[config.mk]
export PLATFORM = asap7
export DESIGN_NAME = sprite_move_scheduler
export DESIGN_NICKNAME = d
export VERILOG_FILES = /design/src/rtl/sprite_move_scheduler.sv
export SDC_FILE = /design/constraint.sdc
export NUM_CORES = 1
export LEC_CHECK = 0
export BUFFER_PORTS_ARGS = -buffer_cell BUFx2_ASAP7_75t_R
export CORE_MARGIN = 3
export CORE_UTILIZATION = 45
export CORNER = TC
export CTS_BUF_LIST = BUFx2_ASAP7_75t_R BUFx4_ASAP7_75t_R BUFx8_ASAP7_75t_R
export DETAILED_ROUTE_END_ITERATION = 12
export PLACE_DENSITY = 0.75
export SLEW_MARGIN = 20
export SYNTH_ARGS = -nofsm -noshare
export SYNTH_HDL_FRONTEND = slang
export SYNTH_SLANG_ARGS = --single-unit
export TNS_END_PERCENT = 10
[constraint.sdc]
# times in ps, capacitances in fF
create_clock -name clk -period 860 [get_ports clk]
set_input_delay 43 -clock clk [delete_from_list [all_inputs] [get_ports clk]]
set_output_delay 43 -clock clk [all_outputs]
set_load 0.5 [all_outputs]
[src/rtl/sprite_move_scheduler.sv]
// Per-frame movement sequencer: owns position and direction registers for all
// sprites and time-shares one maze legal-move query port, visiting sprites
// 0..NUM_SPRITES-1 once per frame_tick.
module sprite_move_scheduler #(
    parameter int                          NUM_SPRITES = 5,
    parameter logic [9:0]                  X_WRAP      = 10'd640,
    parameter logic [9:0]                  Y_MAX       = 10'd479,
    parameter logic [10*NUM_SPRITES-1:0]   INIT_X_FLAT = {NUM_SPRITES{10'd0}},
    parameter logic [10*NUM_SPRITES-1:0]   INIT_Y_FLAT = {NUM_SPRITES{10'd0}}
) (
    input  logic                         clk,
    input  logic                         rst,
    input  logic                         frame_tick,
    input  logic [4*NUM_SPRITES-1:0]     req_dir_flat,
    input  logic [8*NUM_SPRITES-1:0]     speed_flat,
    output logic                         qry_req,
    output logic [2:0]                   qry_id,
    output logic [9:0]                   qry_x,
    output logic [9:0]                   qry_y,
    input  logic                         qry_ack,
    input  logic [3:0]                   qry_legal,
    output logic [10*NUM_SPRITES-1:0]    pos_x_flat,
    output logic [10*NUM_SPRITES-1:0]    pos_y_flat,
    output logic [4*NUM_SPRITES-1:0]     cur_dir_flat,
    output logic                         busy,
    output logic                         frame_done,
    output logic                         overrun
);

    typedef enum logic [1:0] {S_IDLE, S_QUERY, S_UPDATE, S_DONE} state_t;

    localparam logic [2:0]  LAST_ID  = 3'(NUM_SPRITES - 1);
    localparam logic [10:0] WRAP_EXT = {1'b0, X_WRAP};
    localparam logic [10:0] YMAX_EXT = {1'b0, Y_MAX};

    state_t      state_q, state_d;
    logic [2:0]  id_q, id_d;
    logic [3:0]  legal_q, legal_d;
    logic        overrun_q, overrun_d;

    logic [9:0]  pos_x_q [NUM_SPRITES];
    logic [9:0]  pos_y_q [NUM_SPRITES];
    logic [3:0]  dir_q   [NUM_SPRITES];

    logic [9:0]  sel_x, sel_y;
    logic [3:0]  sel_dir, sel_req, req_low;
    logic [7:0]  sel_spd;
    logic [3:0]  new_dir;
    logic [9:0]  new_x, new_y;
    logic [10:0] ax_sum;

    // Pick out the registers and inputs belonging to the sprite being serviced.
    always_comb begin
        // NOTE: every combinational output gets a default first so no path leaves it unassigned (no latch).
        sel_x   = '0;
        sel_y   = '0;
        sel_dir = '0;
        sel_req = '0;
        sel_spd = '0;
        for (int i = 0; i < NUM_SPRITES; i++) begin
            if (id_q == 3'(i)) begin
                sel_x   = pos_x_q[i];
                sel_y   = pos_y_q[i];
                sel_dir = dir_q[i];
                sel_req = req_dir_flat[4*i +: 4];
                sel_spd = speed_flat[8*i +: 8];
            end
        end
    end

    // Resolve turn/keep/stop, then step along the one chosen axis with tunnel wrap or saturation.
    always_comb begin
        req_low = sel_req & (~sel_req + 4'd1);
        if ((req_low & legal_q) != 4'b0000) begin
            new_dir = req_low;
        end else if ((sel_dir & legal_q) != 4'b0000) begin
            new_dir = sel_dir;
        end else begin
            new_dir = 4'b0000;
        end

        new_x  = sel_x;
        new_y  = sel_y;
        ax_sum = '0;
        case (new_dir)
            4'b0001: begin
                if ({1'b0, sel_x} >= {3'b000, sel_spd}) ax_sum = {1'b0, sel_x} - {3'b000, sel_spd};
                else                                    ax_sum = {1'b0, sel_x} + WRAP_EXT - {3'b000, sel_spd};
                new_x = ax_sum[9:0];
            end
            4'b0010: begin
                ax_sum = {1'b0, sel_x} + {3'b000, sel_spd};
                if (ax_sum >= WRAP_EXT) ax_sum = ax_sum - WRAP_EXT;
                new_x = ax_sum[9:0];
            end
            4'b0100: begin
                if ({1'b0, sel_y} >= {3'b000, sel_spd}) ax_sum = {1'b0, sel_y} - {3'b000, sel_spd};
                else                                    ax_sum = '0;
                new_y = ax_sum[9:0];
            end
            4'b1000: begin
                ax_sum = {1'b0, sel_y} + {3'b000, sel_spd};
                if (ax_sum > YMAX_EXT) ax_sum = YMAX_EXT;
                new_y = ax_sum[9:0];
            end
            default: ;
        endcase
    end

    // FSM state and pass-control registers.
    always_ff @(posedge clk or posedge rst) begin
        if (rst) begin
            state_q   <= S_IDLE;
            id_q      <= '0;
            legal_q   <= '0;
            overrun_q <= 1'b0;
        end else begin
            // NOTE: sequential state uses non-blocking assignments so all registers update from pre-edge values.
            state_q   <= state_d;
            id_q      <= id_d;
            legal_q   <= legal_d;
            overrun_q <= overrun_d;
        end
    end

    // Next-state logic: walk the sprites one query/update pair at a time.
    always_comb begin
        state_d   = state_q;
        id_d      = id_q;
        legal_d   = legal_q;
        overrun_d = overrun_q | (frame_tick & (state_q != S_IDLE));
        case (state_q)
            S_IDLE: begin
                if (frame_tick) begin
                    id_d    = '0;
                    state_d = S_QUERY;
                end
            end
            S_QUERY: begin
                if (qry_ack) begin
                    legal_d = qry_legal;
                    state_d = S_UPDATE;
                end
            end
            S_UPDATE: begin
                if (id_q == LAST_ID) begin
                    state_d = S_DONE;
                end else begin
                    id_d    = id_q + 3'd1;
                    state_d = S_QUERY;
                end
            end
            S_DONE:  state_d = S_IDLE;
            default: state_d = S_IDLE;
        endcase
    end

    // Outputs decoded from the state; query fields read 0 outside QUERY.
    always_comb begin
        qry_req    = (state_q == S_QUERY);
        qry_id     = qry_req ? id_q  : 3'd0;
        qry_x      = qry_req ? sel_x : 10'd0;
        qry_y      = qry_req ? sel_y : 10'd0;
        busy       = (state_q != S_IDLE);
        frame_done = (state_q == S_DONE);
        overrun    = overrun_q;
    end

    // Per-sprite position/direction registers; only the serviced sprite is written, in UPDATE.
    always_ff @(posedge clk or posedge rst) begin
        if (rst) begin
            // NOTE: these arrays are architecturally visible state, so they are reset element by element (not a RAM).
            for (int i = 0; i < NUM_SPRITES; i++) begin
                pos_x_q[i] <= INIT_X_FLAT[10*i +: 10];
                pos_y_q[i] <= INIT_Y_FLAT[10*i +: 10];
                dir_q[i]   <= 4'b0000;
            end
        end else if (state_q == S_UPDATE) begin
            for (int i = 0; i < NUM_SPRITES; i++) begin
                if (id_q == 3'(i)) begin
                    pos_x_q[i] <= new_x;
                    pos_y_q[i] <= new_y;
                    dir_q[i]   <= new_dir;
                end
            end
        end
    end

    // Flatten the register arrays onto the output buses.
    always_comb begin
        pos_x_flat   = '0;
        pos_y_flat   = '0;
        cur_dir_flat = '0;
        for (int i = 0; i < NUM_SPRITES; i++) begin
            pos_x_flat[10*i +: 10]  = pos_x_q[i];
            pos_y_flat[10*i +: 10]  = pos_y_q[i];
            cur_dir_flat[4*i +: 4]  = dir_q[i];
        end
    end

endmodule

==> results of run 1 <==
[layout make-up]
type | instances | area share
clock inverters | 11 | 0.006256
inverters | 162 | 0.03976
tie cells | 130 | 0.03089
flip-flops and latches | 130 | 0.2677
well taps | 136 | 0.02154
multi-input cells | 882 | 0.5168
clock buffers | 21 | 0.01901
repair buffers | 240 | 0.09804
[logic make-up (layout without fill, tap and decap cells)]
kind of cell	after synthesis	after routing
xor gates and xnor gates	37	37
AOI/OAI and AO/OA	441	441
buffers and inverters	238	434
other	1	130
adders and majority gates	17	17
and+or+nand+nor	387	387
DFF	130	130
[routing by layer]
layer  part of all wire  GRT usage
M3                 0.45     0.1918
M7                    0          0
M5                0.031    0.02148
M6              0.00037          0
M2                 0.32     0.2211
M4                 0.20    0.06085
[repair_timing]
| item | in CTS | in global routing |
|---|---|---|
| gates resized for setup | 0 | 0 |
| hold endpoints to repair | 12 | 4 |
| setup endpoints to repair | 0 | 0 |
| hold buffers | 8 | 4 |
[sequential cells by signal, indices dropped and copies added (netlist names)]
| signal | cells |
|---|---|
| id_q | 3 |
| legal_q | 4 |
| cur_dir_flat | 20 |
| overrun | 1 |
| pos_y_flat | 50 |
| state_q | 2 |
| pos_x_flat | 50 |
[per-stage QoR]
| step | hold slack [ps] | utilization |
|---|---|---|
| after detailed placement | 56.91 | 0.5197 |
| after CTS | 0.3049 | 0.5350 |
| after global placement | 56.33 | 0.5197 |
| final | 11.94 | 0.5367 |
| after global routing | 9.277 | 0.5367 |
| after floorplan | 50.90 | - |
[worst paths after layout]
kind / to / slack (ps) / depth (start not counted)
worst max-delay path: pos_y_flat[12]$_DFFE_PP0P_ / 105 / 15
worst min register to register: pos_y_flat[26]$_DFFE_PP0P_ / 57 / 1
worst max register to register: pos_y_flat[12]$_DFFE_PP0P_ / 105 / 15
worst min-delay path: cur_dir_flat[8]$_DFFE_PP0P_ / 12 / 3
max in group asynchronous: pos_x_flat[28]$_DFFE_PP0P_ / 679 / 4
min in group clk: state_q[0]$_DFFE_PP0P_ / 13 / 4
[Yosys cell counts (all sizes together), types with 8 or more instances]
master / count
AND2: 113
AND3: 51
AO21: 131
AO211: 12
AO22: 8
AO221: 12
AO32: 15
AOI21: 20
AOI22: 22
AOI221: 11
BUF: 76
DFFASRHQN: 130
FA: 8
INV: 162
MAJ: 9
NAND2: 108
NOR2: 36
OA21: 135
OA211: 27
OAI21: 20
OR2: 10
OR3: 28
OR4: 13
OR5: 9
XNOR2: 33
[worst min-delay path, cell delays in order]
cell and delay (ps):
BUFx2_ASAP7_75t_R 15, BUFx2_ASAP7_75t_R 20, INVx4_ASAP7_75t_R 55
==> reports/qor_table.md, run 1 <==
| Quantity | This run | Unit |
| --- | --- | --- |
| Number of buffer and inverter instances along the worst setup path | 1 | - |
| Clock period minus worst slack | 754.9 | ps |
| Final clock skew | 5.770 | ps |
| Crit-path leading delay family | simple AND/OR/NAND/NOR gates | - |
| Main area contributors after synthesis | DFFASRHQNx1_ASAP7_75t_R, OA21x2_ASAP7_75t_R, AO21x1_ASAP7_75t_R | - |
| Worst setup timing slack at the placement stage | 143.2 | ps |
| Post-DR wirelength/cell | 3.161 | um |
| Port-buffer cells | 214 | - |
| Cell Area, Placed | 178.3 | sq um |
| Starting density of the core | 0.4610 | - |
| Clock Tree Buf Depth | 2 | - |
| Outcome | complete, no violations | - |
| Area of the mapped netlist | 158.1 | sq um |
| Vias in the first global route | 11,840 | - |
| Post-CTS Setup Repair Bufs | 0 | - |
| N_diodes | 0 | - |
| Net count, final | 1,639 | - |
| Post-detailed-placement half-perimeter wirelength | 4147 | um |
| Worst path cell trace | BUFx10 -> AND2x4 -> OA211x2 -> AOI211x1 -> NOR2x1 -> AOI21x1 -> OR5x1 -> NAND2x1 -> MAJx2 -> FAx1 -> XNOR2x2 -> OR5x1 -> AOI21x1 -> OR2x2 -> OA21x2 | - |
| Async set or reset register ratio after synthesis | 1.000 | - |
| Worst Setup Start Kind | flip-flop | - |
| Max Clock Freq | 1325 | MHz |
| Unrepaired setup endpoints after global routing | no | - |
| Compound-Gate Fraction of Synth Area | 0.3216 | - |
| Xor/xnor share of the synthesized area | 0.03771 | - |
| Total area of multi-input combinational cells | 95.15 | sq um |
| Clock tree from TritonCTS | done | - |
| Data required time of the critical path | 921 | ps |
| Routed via count | 14,040 | - |
| Footprint of the flip-flops and latches | 49.28 | sq um |
| Clock sink count | 130 | - |
| Number of remaining DRC errors | 0 | - |
| Total routed wirelength | 5412 | um |
| Gate count after technology mapping | 1,251 | - |
| Most common cell after layout, fill and taps aside | BUFx2_ASAP7_75t_R | - |
| Worst setup path startpoint | id_q[0]$_DFFE_PP0P_ | - |
| Fin area | 184.1 | sq um |
| Largest family of logic cells by synthesized area | compound AO/OA/AOI/OAI gates | - |
| Share of layout cells above drive strength 1 | 0.4093 | - |
| DIE HEIGHT | 24.75 | um |
| Cell Count Post-Placement | 1,666 | - |
| Post-synthesis simple-gate area fraction | 0.2246 | - |
| Total Routing Usage GR | 0.1012 | - |
| Dominant synthesized flop cell | DFFASRHQNx1_ASAP7_75t_R | - |
| Sequential element share of the synthesized area | 0.3116 | - |
| Adder and majority cell fraction of the synthesized area | 0.01779 | - |
| Final worst setup slack | 105.1 | ps |
| Final max-slew violation count | 0 | - |
| Placeable core area | 343.0 | sq um |
| Cell type with the highest aggregate area in the netlist | DFFASRHQNx1_ASAP7_75t_R | - |
| Fraction of synthesized cell area taken by the top area cell type | 0.3116 | - |
| Number of fill cells | 1,769 | - |
| Avg Cell Area, Syn | 0.1264 | sq um |
| Synth Register Bits | 130 | - |
| Non-Filler Instances | 1,712 | - |
| M4 wire len | 1067 | um |
| Worst-path maximum fanout | 73 | - |
| Count of synthesis-stage warnings from yosys | 1 | - |
| Final setup violating endpoints | 0 | - |
| Global-route wire length before repair | 7598 | um |
| H-tree levels | 4 | - |
| Global route overflow | 0 | - |
| Source-to-sink clock delay at the later pin of the worst-skew pair | 82 | ps |
| Die Width | 24.75 | um |
| Final-report hold violation count | 0 | - |
| Commonest non-fill, non-tap cells in the layout | BUFx2_ASAP7_75t_R, INVx1_ASAP7_75t_R, OA21x2_ASAP7_75t_R | - |
| Wire length on M2 | 1720 | um |
| Synthesis-to-finish area growth | 16.42 | % |
| Startpoint of the most critical register-to-register path | id_q[0]$_DFFE_PP0P_ | - |
| Detailed-router iteration count before antenna repair | 4 | - |
| Largest net degree at the start of global routing | 76 | - |
| Number of distinct library cell variants in the gate-level netlist after synthesis | 51 | - |
| Aggregate negative setup slack | 0 | ps |
| Worst stage delay on the critical path | 97 | ps |
| Clock transition at the registers of the reported paths | 18 | ps |
| Type of the worst setup path | reg2reg | - |
| Area of the die | 612.3 | sq um |
| Worst slew margin relative to its limit | 0.2218 | - |
| Worst Path Arrival | 816 | ps |
| Type of the tightest min-delay check | in2async | - |
| 1st-iter DRT viols | 342 | - |
| Tcrit/Tclk final | 0.8778 | - |
| Antenna Violating Nets Remaining | 0 | - |
| Number of standard-cell rows in the floorplan | 68 | - |
| Vias per cell | 8.202 | - |
| Gpl congestion | 0.6252 | - |
| Total clock buffers created by CTS | 17 | - |
| Worst path slowest cell | DFFASRHQNx1_ASAP7_75t_R | - |
| Ports placed on the boundary | 215 | - |
| Type of destination of the critical path | flip-flop | - |
| Max-cap violation count | 0 | - |
| Clock root buffer | BUFx4_ASAP7_75t_R | - |
| Pin slew with the least headroom to its limit | 249.0 | ps |
| M3 wirelength from detailed routing | 2453 | um |
Power of run 1 is not shown: default switching activity piles up to over one toggle a cycle in this logic, so the estimate is an artifact.
==> run 2: changes to the inputs <==
BUFFER_PORTS_ARGS = -buffer_cell BUFx4_ASAP7_75t_R   (was -buffer_cell BUFx2_ASAP7_75t_R)
CORE_ASPECT_RATIO = 1.4   (was default)
==> reports/qor_table.md, run 2 (same netlist as run 1, synthesis figures left out) <==
| Quantity | This run | Unit | vs previous |
| --- | --- | --- | --- |
| Global-route wire length before repair | 7926 | um | +4.3% |
| Final max-slew violation count | 0 | - | unchanged |
| Tcrit/Tclk final | 0.8550 | - | -0.02282 |
| Reg-to-reg endpoint | pos_y_flat[22]$_DFFE_PP0P_ | - |  |
| 1st-iter DRT viols | 348 | - | +1.8% |
| Most common cell after layout, fill and taps aside | BUFx4_ASAP7_75t_R | - |  |
| Clock tree from TritonCTS | done | - |  |
| Clock sink count | 130 | - | unchanged |
| Antenna Violating Nets Remaining | 0 | - | unchanged |
| Worst slew margin relative to its limit | 0.2168 | - | -0.004984 |
| H-tree levels | 4 | - | unchanged |
| Aggregate negative setup slack | 0 | ps | unchanged |
| Type of the worst setup path | reg2reg | - |  |
| Gpl congestion | 0.6513 | - | +4.2% |
| Clock transition at the registers of the reported paths | 17 | ps | about the same |
| Critical Path Sink | pos_y_flat[22]$_DFFE_PP0P_ | - |  |
| Worst Path Arrival | 782 | ps | -34 ps |
| Commonest non-fill, non-tap cells in the layout | BUFx4_ASAP7_75t_R, INVx1_ASAP7_75t_R, OA21x2_ASAP7_75t_R | - |  |
| Worst setup path startpoint | id_q[2]$_DFFE_PP0P_ | - |  |
| Worst stage delay on the critical path | 75 | ps | -21 ps |
| Unrepaired setup endpoints after global routing | no | - |  |
| Largest net degree at the start of global routing | 80 | - | +5.3% |
| Worst-path maximum fanout | 53 | - | -27% |
| Startpoint of the most critical register-to-register path | id_q[2]$_DFFE_PP0P_ | - |  |
| Vias per cell | 8.156 | - | -0.55% |
| N_diodes | 0 | - | unchanged |
| Worst reg-to-reg setup slack | 125 | ps | +20 ps |
| Clock Tree Buf Depth | 2 | - | unchanged |
| Port-buffer cells | 214 | - | unchanged |
| Total Routing Usage GR | 0.1046 | - | +0.003438 |
| Worst Hold Margin | 7.489 | ps | -4.448 ps |
| Clock root buffer | BUFx8_ASAP7_75t_R | - |  |
| Total routed wirelength | 5559 | um | +2.7% |
| Max Clock Freq | 1360 | MHz | +2.7% |
| Pin slew with the least headroom to its limit | 250.6 | ps | +1.595 ps |
| Detailed-router iteration count before antenna repair | 5 | - | +1 |
| Ports placed on the boundary | 215 | - | unchanged |
| Post-DR wirelength/cell | 3.224 | um | +2.0% |
| Area of the die | 615.5 | sq um | +0.53% |
| Number of standard-cell rows in the floorplan | 81 | - | +19% |
| Number of remaining DRC errors | 0 | - | unchanged |
| Synthesis-to-finish area growth | 20.37 | % |  |
| Post-CTS sizing | 0 | - | unchanged |
| Routed via count | 14,060 | - | +0.14% |
| Source-to-sink clock delay at the later pin of the worst-skew pair | 68 | ps | -14 ps |
| Max-cap violation count | 0 | - | unchanged |
| M3 wirelength from detailed routing | 2779 | um | +13% |
| Worst Setup Start Kind | flip-flop | - |  |
| Worst path slowest cell | AND2x2_ASAP7_75t_R | - |  |
| Worst path cell trace | BUFx6f -> AND2x2 -> AOI22x1 -> INVx3 -> AO21x1 -> AND2x2 -> OR5x1 -> NAND2x1 -> MAJx2 -> FAx1 -> OR5x1 -> AOI21x1 -> OR2x2 -> OA21x2 | - |  |
| DIE HEIGHT | 28.18 | um | +14% |
| Starting density of the core | 0.4586 | - | -0.002417 |
| Type of destination of the critical path | flip-flop | - |  |
| Post-CTS Setup Repair Bufs | 0 | - | unchanged |
| Count of hold-fix buffers inserted at cts | 0 | - | -8 |
| Final-report hold violation count | 0 | - | unchanged |
| Vias in the first global route | 12,590 | - | +6.3% |
| Wire length on M2 | 1584 | um | -7.9% |
| Data required time of the critical path | 907 | ps | -14 ps |
| Worst reg2reg path depth | 14 | - | -1 |
| Placeable core area | 344.8 | sq um | +0.53% |
| Global route overflow | 0 | - | unchanged |
| Final setup violating endpoints | 0 | - | unchanged |
| Type of the tightest min-delay check | in2reg | - |  |
| Final clock skew | 6.447 | ps | +0.6768 ps |
| Outcome | complete, no violations | - |  |
| Net count, final | 1,626 | - | -0.79% |
| Die Width | 21.84 | um | -12% |
| Total clock buffers created by CTS | 17 | - | unchanged |
| Clock period minus worst slack | 735.3 | ps | -19.62 ps |
| Post-detailed-placement half-perimeter wirelength | 4334 | um | +4.5% |
| M4 wire len | 824 | um | -23% |
| Share of layout cells above drive strength 1 | 0.4040 | - | -0.005295 |
run 2: layer usage:
metal / GRT usage / part of all wire
M7: 0 / 0.00072
M5: 0.04360 / 0.065
M2: 0.1939 / 0.28
M4: 0.04724 / 0.15
M3: 0.2239 / 0.50
M6: 0 / 0.00018
run 2: final cells by class:
cell class	instances	area (sq um)
fillers	1821	154.5
clock buffers	18	3.149
multi-input cells	882	95.15
repair buffers	227	23.15
inverters	162	7.319
flip-flops and latches	130	49.28
clock inverters	13	1.881
tie cells	130	5.686
well taps	162	4.724
run 2: worst max-delay path, delay by kind of cell (launching register included):
| kind | cells | cell delay (ps) |
|---|---|---|
| and+or+nand+nor | 6 | 295 |
| AOI/OAI and AO/OA | 4 | 167 |
| adders and majority gates | 2 | 99 |
| buffers and inverters | 2 | 74 |
| DFF | 1 | 69 |
run 2: per-stage QoR:
step           setup WS [ps]  instances    util  area (sq um)
6_report               124.7       1724  0.5520         190.3
5_1_grt                108.4       1724  0.5520         190.3
4_1_cts                133.6       1724  0.5520         190.3
3_5_place_dp           134.7       1693  0.5374         185.3
3_3_place_gp           152.5       1693  0.5374         185.3
2_1_floorplan          255.8       1380       -         163.8
run 2: worst min-delay path by stage:
stage | startpoint | to | slack [ps] | cells after the start
4_1_cts | frame_tick | overrun$_DFF_PP0_ | 3 | 2
5_1_grt | frame_tick | overrun$_DFF_PP0_ | 4 | 2
6_report | frame_tick | overrun$_DFF_PP0_ | 7 | 2
2_1_floorplan | frame_tick | overrun$_DFF_PP0_ | 51 | 1
3_5_place_dp | pos_y_flat[25]$_DFFE_PP0P_ | pos_y_flat[25]$_DFFE_PP0P_ | 57 | 1
3_3_place_gp | pos_y_flat[25]$_DFFE_PP0P_ | pos_y_flat[25]$_DFFE_PP0P_ | 56 | 1
Power of run 2 is left out for the same reason.
==> run 3: changes to the inputs <==
RECOVER_POWER = 25   (was default)
==> reports/qor_table.md, run 3 (same netlist as run 1, synthesis figures left out) <==
| Quantity | This run | Unit | vs previous |
| --- | --- | --- | --- |
| Most common cell after layout, fill and taps aside | BUFx4_ASAP7_75t_R | - |  |
| Total area of multi-input combinational cells | 95.15 | sq um | unchanged |
| Count of hold-fix buffers inserted at cts | 0 | - | unchanged |
| 1st-iter DRT viols | 316 | - | -9.2% |
| Worst Path Arrival | 786 | ps | +4 ps |
| Pin slew with the least headroom to its limit | 719.7 | ps | +469.1 ps |
| Final setup violating endpoints | 0 | - | unchanged |
| Fin area | 190.3 | sq um | about the same |
| Worst Hold Path Cells | 2 | - | unchanged |
| Worst-path maximum fanout | 53 | - | unchanged |
| Wire length on M2 | 1573 | um | -0.69% |
| Final max-slew violation count | 80 | - | +80 |
| Final-report hold violation count | 0 | - | unchanged |
| Total routed wirelength | 5555 | um | about the same |
| Outcome | finished, violations left | - |  |
| Vias in the first global route | 12,590 | - | unchanged |
| Detailed-router iteration count before antenna repair | 4 | - | -1 |
| Aggregate negative setup slack | 0 | ps | unchanged |
| Max Clock Freq | 1353 | MHz | -0.48% |
| Routed via count | 14,090 | - | +0.23% |
| Worst reg-to-reg setup slack | 121 | ps | -4 ps |
| Source-to-sink clock delay at the later pin of the worst-skew pair | 68 | ps | about the same |
| Starting density of the core | 0.4586 | - | unchanged |
| Global-route wire length before repair | 7926 | um | unchanged |
| Synthesis-to-finish area growth | 20.33 | % | about the same |
| Share of layout cells above drive strength 1 | 0.4033 | - | -0.0006402 |
| Number of remaining DRC errors | 0 | - | unchanged |
| Hold Path End | overrun$_DFF_PP0_ | - |  |
| Max-cap violation count | 1 | - | +1 |
| Worst stage delay on the critical path | 76 | ps | about the same |
| Tcrit/Tclk final | 0.8591 | - | +0.004160 |
| M4 wire len | 830 | um | +0.73% |
| Post-CTS Setup Repair Bufs | 0 | - | unchanged |
| Data required time of the critical path | 907 | ps | about the same |
| Net count, final | 1,626 | - | unchanged |
| Type of the worst setup path | reg2reg | - |  |
| Clock tree from TritonCTS | done | - |  |
| Post-CTS sizing | 0 | - | unchanged |
| Vias per cell | 8.175 | - | +0.23% |
| Worst Setup Start Kind | flip-flop | - |  |
| Port-buffer cells | 214 | - | unchanged |
| Worst slew margin relative to its limit | -1.249 | - | -1.466 |
| Final clock skew | 6.387 | ps | -0.06035 ps |
| Post-detailed-placement half-perimeter wirelength | 4334 | um | unchanged |
| Area of the die | 615.5 | sq um | unchanged |
| Antenna Violating Nets Remaining | 0 | - | unchanged |
| Type of destination of the critical path | flip-flop | - |  |
| Post-DR wirelength/cell | 3.222 | um | about the same |
| Worst path slowest cell | AND2x2_ASAP7_75t_R | - |  |
| Clock Tree Buf Depth | 2 | - | unchanged |
| Global route overflow | 0 | - | unchanged |
| Commonest non-fill, non-tap cells in the layout | BUFx4_ASAP7_75t_R, INVx1_ASAP7_75t_R, OA21x2_ASAP7_75t_R | - |  |
| Violated checks | capacitance limit, slew limit | - |  |
| Total Routing Usage GR | 0.1046 | - | unchanged |
| Min-Delay Startpoint | frame_tick | - |  |
| Die Width | 21.84 | um | unchanged |
| Cell Area, Placed | 185.3 | sq um | unchanged |
| Clock transition at the registers of the reported paths | 17 | ps | about the same |
| DIE HEIGHT | 28.18 | um | unchanged |
| Startpoint of the most critical register-to-register path | id_q[2]$_DFFE_PP0P_ | - |  |
| Largest net degree at the start of global routing | 80 | - | unchanged |
| Reg-to-reg endpoint | pos_y_flat[22]$_DFFE_PP0P_ | - |  |
| H-tree levels | 4 | - | unchanged |
| Worst reg2reg path depth | 14 | - | unchanged |
| Worst path cell trace | BUFx6f -> AND2x2 -> AOI22x1 -> INVx3 -> AO21x1 -> AND2x2 -> OR5x1 -> NAND2x1 -> MAJx2 -> FAx1 -> OR5x1 -> AOI21x1 -> OR2x2 -> OA21x2 | - |  |
| M3 wirelength from detailed routing | 2793 | um | +0.50% |
| Total clock buffers created by CTS | 17 | - | unchanged |
| Unrepaired setup endpoints after global routing | no | - |  |
| Footprint of the flip-flops and latches | 49.28 | sq um | unchanged |
| Gpl congestion | 0.6513 | - | unchanged |
| Clock period minus worst slack | 738.9 | ps | +3.578 ps |
| Number of fill cells | 1,822 | - | +0.055% |
| N_diodes | 0 | - | unchanged |
| Type of the tightest min-delay check | in2reg | - |  |
| Ports placed on the boundary | 215 | - | unchanged |
| Number of standard-cell rows in the floorplan | 81 | - | unchanged |
| Clock root buffer | BUFx8_ASAP7_75t_R | - |  |
| Clock sink count | 130 | - | unchanged |
| Placeable core area | 344.8 | sq um | unchanged |
## run 3: stage by stage
step	hold slack [ps]	setup WS (ps)	instances	util
floorplan	50.90	255.8	1380	-
global placement	56.38	152.5	1693	0.5374
detailed placement	57.39	134.7	1693	0.5374
CTS	2.537	133.6	1724	0.5520
global route	4.431	108.4	1724	0.5518
finish	6.933	121.1	1724	0.5518
## run 3: layer usage
layer | vias up | track usage | share of wire
M1 | 4776 | - | -
M2 | 7742 | 0.1939 | 0.28
M3 | 1348 | 0.2239 | 0.50
M4 | 222 | 0.04724 | 0.15
M5 | 4 | 0.04360 | 0.063
M6 | 2 | 0 | 0.00018
M7 | - | 0 | 0.00072
## run 3: worst max-delay path by stage
stage	start	endpoint	slack, ps	cells after the start
floorplan	id_q[1]$_DFFE_PP0P_	pos_x_flat[19]$_DFFE_PP0P_	256	16
global placement	id_q[2]$_DFFE_PP0P_	pos_y_flat[22]$_DFFE_PP0P_	152	14
detailed placement	id_q[2]$_DFFE_PP0P_	pos_y_flat[42]$_DFFE_PP0P_	135	14
CTS	id_q[2]$_DFFE_PP0P_	pos_y_flat[22]$_DFFE_PP0P_	134	14
global route	id_q[2]$_DFFE_PP0P_	pos_y_flat[22]$_DFFE_PP0P_	108	14
finish	id_q[2]$_DFFE_PP0P_	pos_y_flat[22]$_DFFE_PP0P_	121	14
## run 3: area by class of cell
cell class / count / area share
Clock buffer: 18 / 0.01655
Multi-Input combinational cell: 882 / 0.5000
Timing Repair Buffer: 227 / 0.1216
Inverter: 162 / 0.03823
Sequential cell: 130 / 0.2590
Tap cell: 162 / 0.02483
Tie cell: 130 / 0.02988
Clock inverter: 13 / 0.009884
## run 3: critical path, delay by kind of cell (launching register included)
| family | cells | cell delay [ps] |
|---|---|---|
| AND/OR/NAND/NOR | 6 | 295 |
| flip-flops | 1 | 69 |
| AO/OA/AOI/OAI | 4 | 168 |
| buffers and inverters | 2 | 73 |
| adder cells (fa/ha/maj) | 2 | 100 |
Power of run 3 is left out for the same reason.
